**config.mk**
```make
export PLATFORM = asap7
export DESIGN_NAME = cfg_frame_loader
export DESIGN_NICKNAME = d
export VERILOG_FILES = /design/src/rtl/cfg_frame_loader.sv
export SDC_FILE = /design/constraint.sdc
export NUM_CORES = 1
export LEC_CHECK = 0
export BUFFER_PORTS_ARGS = -buffer_cell BUFx2_ASAP7_75t_R
export CORE_MARGIN = 1.2
export CORE_UTILIZATION = 55
export CORNER = TC
export CTS_CLUSTER_DIAMETER = 30
export DETAILED_ROUTE_END_ITERATION = 16
export GPL_ROUTABILITY_DRIVEN = 1
export HOLD_SLACK_MARGIN = 12.0
export PLACE_DENSITY_LB_ADDON = 0.05
export SLEW_MARGIN = 10
export SYNTH_ARGS = -nofsm -noshare
export SYNTH_HDL_FRONTEND = slang
export SYNTH_SLANG_ARGS = --single-unit
```
**constraint.sdc**
```tcl
# times in ps, capacitances in fF
create_clock -name config_clk -period 780 [get_ports config_clk]
set_clock_uncertainty 5 [all_clocks]
set_input_delay 156 -clock config_clk [delete_from_list [all_inputs] [get_ports config_clk]]
set_output_delay 156 -clock config_clk [all_outputs]
set_load 1 [all_outputs]
```
**src/rtl/cfg_frame_loader.sv**
```systemverilog
// Serial configuration frame loader: deserializes {start, index, payload[, parity]} and strobes one LUT tile.
// Optional trailing even-parity bit per frame when CFG_PARITY_EN is defined.
module cfg_frame_loader #(
  parameter int unsigned INPUTS      = 4,
  parameter int unsigned CFG_WIDTH   = 2*2**INPUTS+1,
  parameter int unsigned NUM_TARGETS = 8,
  parameter int unsigned IDX_W       = $clog2(NUM_TARGETS),
  parameter int unsigned COUNT_W     = 8
) (
  input  logic                   config_clk,
  input  logic                   config_rst_n,
  input  logic                   bs_data,
  input  logic                   bs_valid,
  output logic                   bs_ready,
  output logic [CFG_WIDTH-1:0]   config_in,
  output logic [NUM_TARGETS-1:0] config_en,
  output logic                   busy,
  output logic                   err,
  output logic [COUNT_W-1:0]     frame_count
);

  localparam int unsigned CNT_W = $clog2(CFG_WIDTH + 1);

  typedef enum logic [2:0] {
    S_IDLE,
    S_INDEX,
    S_PAYLOAD,
    S_PARITY,
    S_COMMIT
  } state_t;

  state_t               state;
  logic [CNT_W-1:0]     cnt;
  logic [IDX_W-1:0]     idx;
  logic [CFG_WIDTH-1:0] sh;
`ifdef CFG_PARITY_EN
  logic                 par;
`endif

  logic                 accept;
  logic                 idx_ok;
  logic                 commit_go;
  logic                 commit_ok;
  logic [CFG_WIDTH-1:0] sh_next;
  logic [CFG_WIDTH-1:0] commit_data;

  assign bs_ready = (state != S_COMMIT);

  // Detect the final bit of a frame and whether it may be committed.
  always_comb begin
    accept  = bs_valid && bs_ready;
    sh_next = {sh[CFG_WIDTH-2:0], bs_data};
    idx_ok  = (32'(idx) < NUM_TARGETS);
`ifdef CFG_PARITY_EN
    commit_go   = accept && (state == S_PARITY);
    commit_ok   = idx_ok && (par == bs_data);
    commit_data = sh;
`else
    commit_go   = accept && (state == S_PAYLOAD) && (cnt == CNT_W'(CFG_WIDTH - 1));
    commit_ok   = idx_ok;
    commit_data = sh_next;
`endif
  end

  always_ff @(posedge config_clk) begin
    if (!config_rst_n) begin
      state       <= S_IDLE;
      cnt         <= '0;
      idx         <= '0;
      sh          <= '0;
`ifdef CFG_PARITY_EN
      par         <= 1'b0;
`endif
      config_in   <= '0;
      config_en   <= '0;
      busy        <= 1'b0;
      err         <= 1'b0;
      frame_count <= '0;
    end else begin
      config_en <= '0;
      unique case (state)
        S_IDLE: begin
          if (accept && bs_data) begin
            state <= S_INDEX;
            busy  <= 1'b1;
            cnt   <= '0;
`ifdef CFG_PARITY_EN
            par   <= 1'b0;
`endif
          end
        end
        S_INDEX: begin
          if (accept) begin
            idx <= IDX_W'({idx, bs_data});
`ifdef CFG_PARITY_EN
            par <= par ^ bs_data;
`endif
            if (cnt == CNT_W'(IDX_W - 1)) begin
              cnt   <= '0;
              state <= S_PAYLOAD;
            end else begin
              cnt <= cnt + 1'b1;
            end
          end
        end
        S_PAYLOAD: begin
          if (accept) begin
            sh <= sh_next;
`ifdef CFG_PARITY_EN
            par <= par ^ bs_data;
`endif
            if (cnt == CNT_W'(CFG_WIDTH - 1)) begin
              cnt <= '0;
`ifdef CFG_PARITY_EN
              state <= S_PARITY;
`else
              state <= S_COMMIT;
`endif
            end else begin
              cnt <= cnt + 1'b1;
            end
          end
        end
`ifdef CFG_PARITY_EN
        S_PARITY: begin
          if (accept) state <= S_COMMIT;
        end
`endif
        S_COMMIT: begin
          // A non-zero strobe this cycle marks a frame that committed cleanly.
          state <= S_IDLE;
          busy  <= 1'b0;
          if (|config_en) frame_count <= frame_count + 1'b1;
        end
        default: begin
          state <= S_IDLE;
          busy  <= 1'b0;
        end
      endcase

      if (commit_go) begin
        if (commit_ok) begin
          config_en <= NUM_TARGETS'(1) << idx;
          config_in <= commit_data;
        end else begin
          err <= 1'b1;
        end
      end
    end
  end

endmodule

```
==> results of run 1 <==
## worst min-delay path by stage
| stage | depth (start not counted) | slack, ps | end |
|---|---|---|---|
| CTS | 1 | 53 | frame_count[6] |
| global route | 1 | 54 | frame_count[6] |
| global placement | 1 | 52 | frame_count[6] |
| detailed placement | 1 | 54 | frame_count[6] |
| floorplan | 1 | 50 | frame_count[6] |
| finish | 1 | 51 | frame_count[6] |
## cell type report
class                      instances  area share
clock buffer                      14      0.0275
clock inverter                     2     0.00301
inverter                          94      0.0655
multi-input combinational        219       0.366
sequential                        94       0.435
tap                               74      0.0342
tie                                1    0.000694
timing repair buffer              57      0.0685
## stage by stage
step	power (uW)	cells	setup slack [ps]	instance area (um2)	hold slack, ps
after floorplan	158	442	432	57.4	49.5
after global placement	158	539	264	61.1	52.0
after detailed placement	158	539	262	61.1	53.8
after CTS	242	555	314	63.0	52.6
after global routing	247	555	290	63.0	53.9
final	241	555	307	63.0	50.9
## metal layers
metal / up-vias / share of wire
M6: 0 / 0
M5: 0 / 0.033
M2: 1953 / 0.45
M3: 144 / 0.46
M4: 34 / 0.059
M7: - / 0
M1: 1537 / -
## state kept, by name (all words and copies together) (netlist names)
signal and cells:
busy 1, cnt 6, config_en 8, config_in 33
frame_count 8, idx 3, sh 32, state 3
## power breakdown
part | total [uW] | internal (uW) | switching [uW]
combinational | 8.17 | 3.29 | 4.83
sequential | 143 | 142 | 1.27
clock | 89.3 | 41.1 | 48.3
total | 241 | 187 | 54.4
## worst reg2reg max path: stages, from the launching register on
cell and delay (ps):
DFFHQNx1 96, INVx1 37, AND4x1 134, NAND2x2 111, OR5x1 66, INVx2 10
## kinds of logic (layout without fill, tap and decap cells)
group | after synthesis | in the layout
and+or+nand+nor | 88 | 88
xor gates and xnor gates | 6 | 6
buffers and inverters | 128 | 167
AOI/OAI and AO/OA | 125 | 125
DFF | 94 | 94
other | 1 | 1
## placed cells by master (no fill, tap or decap), types with 2 or more instances in the layout
cell type,count
DFFHQNx1,94
INVx1,93
OA211x2,74
BUFx2,63
NAND2x1,40
AO21x1,35
AND4x1,11
AND3x1,9
AND2x2,8
OAI21x1,6
XNOR2x2,5
OR5x1,5
AND5x1,4
OA21x2,3
OR3x1,3
AOI21x1,3
BUFx10,3
NOR2x1,2
OR4x1,2
AOI211x1,2
BUFx4f,2
BUFx3,2
==> flow_summary.toml, run 1 <==
[grt]
grtUsagem3 = 0.124
grt_overflow = 0
grt_max_degree = 73
grtUsageTotal = 0.0697
grt_pass1_wl_mm = 1.52
grt.busiest_layer = "M2"
grt.m4_usage = 0.0194
grt_pass1_vias = 3407
grt_util_m2 = 0.171

[worst_setup_path]
crit_type = "flip-flop to flip-flop"
cp_slowest_stage_delay_ps = 134
crit_arrival_ps = 522
cp.depth = 5
critPathLaunchType = "flip-flop"
worstPathRequired_ps = 830
cp-endpoint = "config_en[7]"
startpoint = "state[1]"
worstReg2RegEnd = "config_en[7]"
r2r_slack_ps = 307
path_max_fanout = 34
r2r_start = "state[1]"
cp-end-kind = "flip-flop"
worst-r2r-cell-count = 5
cp_num_buf_inv = 2
cp_cell_sequence = "INVx1 > AND4x1 > NAND2x2 > OR5x1 > INVx2"
crit_path_top_delay_cell = "AND4x1"
crit_family = "simple AND/OR/NAND/NOR gates"

[hold_path]
hold_path.class = "flip-flop to flip-flop"
hold_start = "frame_count[6]"

[sta]
finalHoldViolCount = 0
timing.fmax_ghz = 2.12
finalSetupViolCount = 0
worst_pin_slew_ps = 252
period_minus_slack_ps = 473
slew_violations = 0
final.setup.tns_ps = 0
rsz0062_at_grt = "no"
fin_crit_sh = 0.606
max_slew_margin = 0.213

[clocking]
hold_buffers = 0
ctsResizeCount = 0
numCtsBuffers = 9
cts_setup_buffers = 0
htree_levels = 3
clk_pin_slew_ps = 47
cts_tree = "built"
clockBufferDepth = 2
clk_latency_ps = 69
root_buffer = "BUFx2"
cts.sinks = 94

[floorplan]
die-area_um2 = 159
start_util = 0.566
die_w_um = 12.6
die_y_um = 12.6
core_area_um2 = 101
io_pins = 56
rows = 37

[cells_and_area]
syn_to_final_growth_pct = 9.81
fin_nets = 480
antenna-diode-count = 0
regArea_um2 = 27.4
drive_gt1_frac = 0.351
utilization = 0.621
fillCellCount = 560
multi_input_area_um2 = 23.1

[synth]
synth_cells = 442
synth_comb_area_leader = "compound AO/OA/AOI/OAI gates"
ys_async_sr_fraction = 0
synth_compound_area_frac = 0.240
synth_cell_type_count = 30
synth_top_area_share = 0.478
synth_top_area_cell = "DFFHQNx1"
synth_warnings = 1
synth_commonest_cells = "94 x DFFHQNx1, 93 x INVx1, 74 x OA211x2"
synth_fa_ha_area_frac = 0
ys_ff_latch = 94
syn_area_per_cell_um2 = 0.130
synthFlopType = "DFFHQNx1"
yosys.cell_count.top_type = "DFFHQNx1"
ys_seq_area_frac = 0.478
synth_xor_area_frac = 0.0170
yosys.area_share.simple = 0.145
syn_area_um2 = 57.4
ys_top_cells_by_area = "DFFHQNx1 48%, OA211x2 15%, INVx1 7.1%, NAND2x1 6.1%, AO21x1 5.3%"
syn_nets = 446

[place]
gp_congestion = 0.530
dp_hpwl_um = 571
portBuffers = 54

[pwr]
ir_worst_vdd_v = 0.00128
p_leak_uw = 0.0640
power.density_nw_per_um2 = 3820

[route]
drc = 0
routed-via-count = 3668
avgViaCountPerCell = 6.61
dr_wl_m3_um = 412
first_pass_iters = 3
avgRoutedWirePerCell_um = 1.63
ant_nets = 0
drt_iter0_drc = 177
wl_m2_um = 409
routed_wirelength_um = 904
dr_wl_m4_um = 53

[run_status]
status = "complete, no violations"

[run]
max-cap-violations = 0
(Power assumes the default switching activity.)
==> run 2, diff against run 1 <==
- CORE_UTILIZATION: 55 -> 52
- clock period: 780 -> 430 ps (I/O delays scaled with it)
==> flow_summary.toml, run 2 (synthesis gave the netlist of run 1 again) <==
[run_status]
status = "complete, no violations"

[cells_and_area]
syn_to_final_growth_pct = 9.75
layout_common_cells = "94 x DFFHQNx1, 93 x INVx1, 74 x OA211x2"
final_common_cell = "DFFHQNx1"
fin_nets = 484
largestRegisters = "config_in (33), sh (32)"
antenna-diode-count = 0
fillCellCount = 582
utilization = 0.589
largest_register_ffs = 33
drive_gt1_frac = 0.357
fin_area_um2 = 63.0
largest-register = "config_in"

[sta]
finalSetupViolCount = 0
period_minus_slack_ps = 330
finalHoldViolCount = 0
worst_pin_slew_ps = 145
slew_violations = 0
timing.fmax_ghz = 3.03
final.setup.tns_ps = 0
max_slew_margin = 0.546
rsz0062_at_grt = "no"
fin_crit_sh = 0.767

[route]
first_pass_iters = 4
avgViaCountPerCell = 6.58
dr_wl_m3_um = 419
drt_iter0_drc = 162
routed_wirelength_um = 930
dr_wl_m4_um = 73
wl_m2_um = 405
avgRoutedWirePerCell_um = 1.66
routed-via-count = 3690
ant_nets = 0
drc = 0

[worst_setup_path]
startpoint = "state[0]"
cp-end-kind = "output pin"
r2r_start = "state[0]"
crit_type = "flip-flop to output pin"
worstPathRequired_ps = 339
critPathLaunchType = "flip-flop"
cp_slowest_stage_delay_ps = 92
path_max_fanout = 10
crit_path_top_delay_cell = "DFFHQNx1"
crit_arrival_ps = 239
cp_cell_sequence = "NAND2x1 > OR2x2 > BUFx2"

[run]
max-cap-violations = 0

[pwr]
power.density_nw_per_um2 = 6560
ir_worst_vdd_v = 0.00247
power_uw = 413
p_leak_uw = 0.0640

[grt]
grt_util_m2 = 0.162
grtUsagem3 = 0.130
grt.busiest_layer = "M2"
grt_max_degree = 53
grt_pass1_vias = 3440
grt.m4_usage = 0.0259
grtUsageTotal = 0.0697
grt_pass1_wl_mm = 1.54
grt_overflow = 0

[clocking]
hold_buffers = 0
root_buffer = "BUFx2"
clk_pin_slew_ps = 42
clk_latency_ps = 67
cts_tree = "built"
htree_levels = 3
ctsResizeCount = 0
cts.sinks = 94
numCtsBuffers = 9
clockBufferDepth = 2
cts_setup_buffers = 0

[floorplan]
rows = 38
die-area_um2 = 167
die_w_um = 12.9
core_area_um2 = 107
io_pins = 56
start_util = 0.537
die_y_um = 12.9

[place]
gp_congestion = 0.517
placed_area_um2 = 61.5
dp_hpwl_um = 614
portBuffers = 54

[hold_path]
hold_start = "bs_data"
hold_path.class = "primary input to flip-flop"
==> run 2: cell count changes in the layout (fill, tap and decap cells not counted), sizes merged <==
| cell | change |
|---|---|
| BUF | +5 |
| INV | -1 |
==> run 2: path summary, 6_finish.rpt <==
check	endpoint	slack, ps	cells past startpoint
hold / removal	config_in[0]	47	2
setup / recovery	bs_ready	100	3
setup reg to reg	config_in[27]	107	4
hold reg to reg	frame_count[6]	50	1
==> run 2: cell type report <==
class                      instances  area, um2  share of cell area
timing repair buffer              61       4.61              0.0731
tie                                1     0.0437            0.000694
multi-input combinational        219       23.1               0.366
sequential                        94       27.4               0.435
clock inverter                     1      0.102             0.00162
clock buffer                      15       1.44              0.0229
tap                               76       2.22              0.0352
inverter                          94       4.13              0.0655
==> run 2: routing by layer <==
metal,vias up,part of all wire
M2,1961,0.44
M7,-,0
M3,147,0.45
M4,37,0.078
M6,0,0
M1,1545,-
M5,0,0.034
==> run 2: worst max-delay path: cells and delay by family (launching register included) <==
kind,cells,cell delay [ps]
buffers and inverters,1,18
DFF,1,92
and+or+nand+nor,2,63
==> run 2: through the flow <==
stage | cells | hold slack [ps] | setup WS, ps
after global routing | 561 | 39.2 | 83.1
after floorplan | 442 | 49.5 | 152
final | 561 | 46.9 | 100
after CTS | 561 | 43.0 | 94.9
after global placement | 545 | 51.5 | 102
after detailed placement | 545 | 51.9 | 99.7
==> run 2: power breakdown <==
part	internal, uW	total, uW	leakage (uW)	switching, uW
clock	54.8	138	0.00176	83.5
combinational	5.99	14.8	0.0416	8.75
sequential	258	260	0.0206	2.26
==> run 3, diff against run 2 <==
- ABC_AREA: default -> 1
- CORE_UTILIZATION: 52 -> 55
- clock period: 430 -> 315 ps (I/O delays scaled with it)
==> flow_summary.toml, run 3 <==
[worst_setup_path]
worstReg2RegEnd = "config_in[14]"
cp-end-kind = "output pin"
critPathLaunchType = "flip-flop"
path_max_fanout = 5
worstPathRequired_ps = 247
r2r_start = "state[0]"
cp_slowest_stage_delay_ps = 85
crit_family = "flip-flops"
cp_cell_sequence = "INVx2 > NAND3x2 > BUFx2"
crit_type = "flip-flop to output pin"
worst-r2r-cell-count = 5
r2r_slack_ps = 23
crit_arrival_ps = 232
cp_num_buf_inv = 2
crit_path_top_delay_cell = "DFFHQNx1"

[floorplan]
io_pins = 56
die_y_um = 12.8
die-area_um2 = 163
rows = 37
start_util = 0.574
core_area_um2 = 103
die_w_um = 12.8

[clocking]
cts.sinks = 94
clk_latency_ps = 68
cts_setup_buffers = 0
numCtsBuffers = 9
clockBufferDepth = 2
clk_pin_slew_ps = 41
root_buffer = "BUFx2"
htree_levels = 3
cts_tree = "built"

[hold_path]
hold_path.class = "primary input to flip-flop"
min_path_cells = 3
hold_start = "config_rst_n"
worstHoldEndpoint = "config_in[0]"

[sta]
finalSetupViolCount = 0
worst_pin_slew_ps = 104
finalHoldViolCount = 0
slew_violations = 0
fin_crit_sh = 0.953
timing.final.ws_setup_ps = 14.9
period_minus_slack_ps = 300
max_slew_margin = 0.676
final.setup.tns_ps = 0
hold_ws_ps = 23.6
rsz0062_at_grt = "no"
timing.fmax_ghz = 3.33

[route]
routed_wirelength_um = 899
dr_wl_m4_um = 53
first_pass_iters = 4
ant_nets = 0
dr_wl_m3_um = 423
top_layer = "M5"
avgRoutedWirePerCell_um = 1.58
drc = 0
avgViaCountPerCell = 6.21
routed-via-count = 3537
drt_iter0_drc = 88
wl_m2_um = 386

[synth]
syn_nets = 445
synth_top_area_cell = "DFFHQNx1"
synthFlopType = "DFFHQNx1"
synth_commonest_cells = "94 x DFFHQNx1, 78 x AOI21x1, 71 x AO21x1"
syn_area_um2 = 59.2
synth_top_area_share = 0.463
syn_area_per_cell_um2 = 0.134
yosys.cell_count.top_type = "DFFHQNx1"
ys_top_cells_by_area = "DFFHQNx1 46%, AOI21x1 15%, AO21x1 10%, INVx1 5.2%, NAND2x1 3.3%"
ys_seq_area_frac = 0.463
synth_cell_type_count = 26
synth_warnings = 1
synth_cells = 441
ys_async_sr_fraction = 0
ys_ff_latch = 94

[run_status]
status = "complete, no violations"

[cells_and_area]
largestRegisters = "config_in (33), sh (32)"
syn_to_final_growth_pct = 10.8
largest_register_ffs = 33
largest-register = "config_in"
final_common_cell = "DFFHQNx1"
drive_gt1_frac = 0.224
layout_common_cells = "93 x DFFHQNx1, 78 x AOI21x1, 71 x AO21x1"
fin_area_um2 = 65.5
antenna-diode-count = 0
fin_nets = 496

[place]
portBuffers = 54
dp_hpwl_um = 640
placed_area_um2 = 63.9
post-place-ws_ps = 32.3
gp_congestion = 0.520

[pwr]
ir_worst_vdd_v = 0.00372
p_sw_uw = 147
switching_share = 0.244
p_seq_frac = 0.604
p_leak_uw = 0.0599
internal-power_uw = 456
pwr-share-comb = 0.078
power.density_nw_per_um2 = 9200
clockPowerShare = 0.318

[grt]
grt_overflow = 0
grt_pass1_vias = 3527
grt_max_degree = 47
grt_pass1_wl_mm = 1.56
grtUsageTotal = 0.0713

[run]
max-cap-violations = 0
-- run 3: cell types whose count changed after synthesis, moves of 18 or more --
cell and delta:
AO21x1 +36, AOI21x1 +75, INVx1 -23, NAND2x1 -18
NOR2x1 +20, OA211x2 -73
-- run 3: metal layers --
metal,global-route usage,up-vias
M5,0.0291,0
M4,0.0201,43
M6,0,0
M3,0.135,130
M7,0,-
M2,0.166,1849
M1,-,1515
-- run 3: cells by family after synthesis --
logic type | count (synthesis) | share of synthesized area
buffers and inverters | 98 | 0.0968
other | 1 | 0.000739
AO/OA/AOI/OAI | 166 | 0.290
flip-flops | 94 | 0.463
AND/OR/NAND/NOR | 78 | 0.138
XOR/XNOR | 4 | 0.0111
-- run 3: how the worst max path moves through the flow --
stage,from,to,slack (ps),depth (start not counted)
4_1_cts,state[1],bs_ready,7,3
3_5_place_dp,state[0],config_in[10],32,5
3_3_place_gp,state[0],config_in[8],36,5
6_report,state[2],bs_ready,15,3
5_1_grt,state[2],bs_ready,2,3
2_1_floorplan,state[2],cnt[0],55,7
-- run 3: final cells by class --
cell class | instances | area, um2
inverters | 74 | 3.40
fillers | 589 | 37.5
flip-flops and latches | 94 | 27.4
repair buffers | 64 | 4.97
tie cells | 1 | 0.0437
multi-input cells | 248 | 26.0
clock buffers | 14 | 1.46
well taps | 74 | 2.16
clock inverters | 1 | 0.102
-- run 3: per-stage QoR --
step | utilization | total power, uW | instances
floorplan | - | 424 | 441
global placement | 0.620 | 428 | 554
detailed placement | 0.620 | 428 | 554
CTS | 0.635 | 607 | 569
global route | 0.636 | 620 | 570
finish | 0.636 | 603 | 570
-- run 3: tightest hold or removal path, delay by kind of cell --
family,cells,cell delay [ps]
compound gates,2,21
buf+inv,1,29
-- run 3: repair_timing --
item | CTS | global route
hold endpoints to repair | 0 | 2
gates resized for setup | 0 | 1
hold buffers | 0 | 1
endpoints found under the setup margin | 0 | 1
-- run 3: power groups by stage --
stage	Sequential [uW]	Combinational [uW]	Clock [uW]
2_1_floorplan	380	43.6	0
3_3_place_gp	381	46.6	0
3_5_place_dp	381	46.9	0
4_1_cts	365	47.1	195
5_1_grt	365	49.7	205
6_report	365	46.9	192
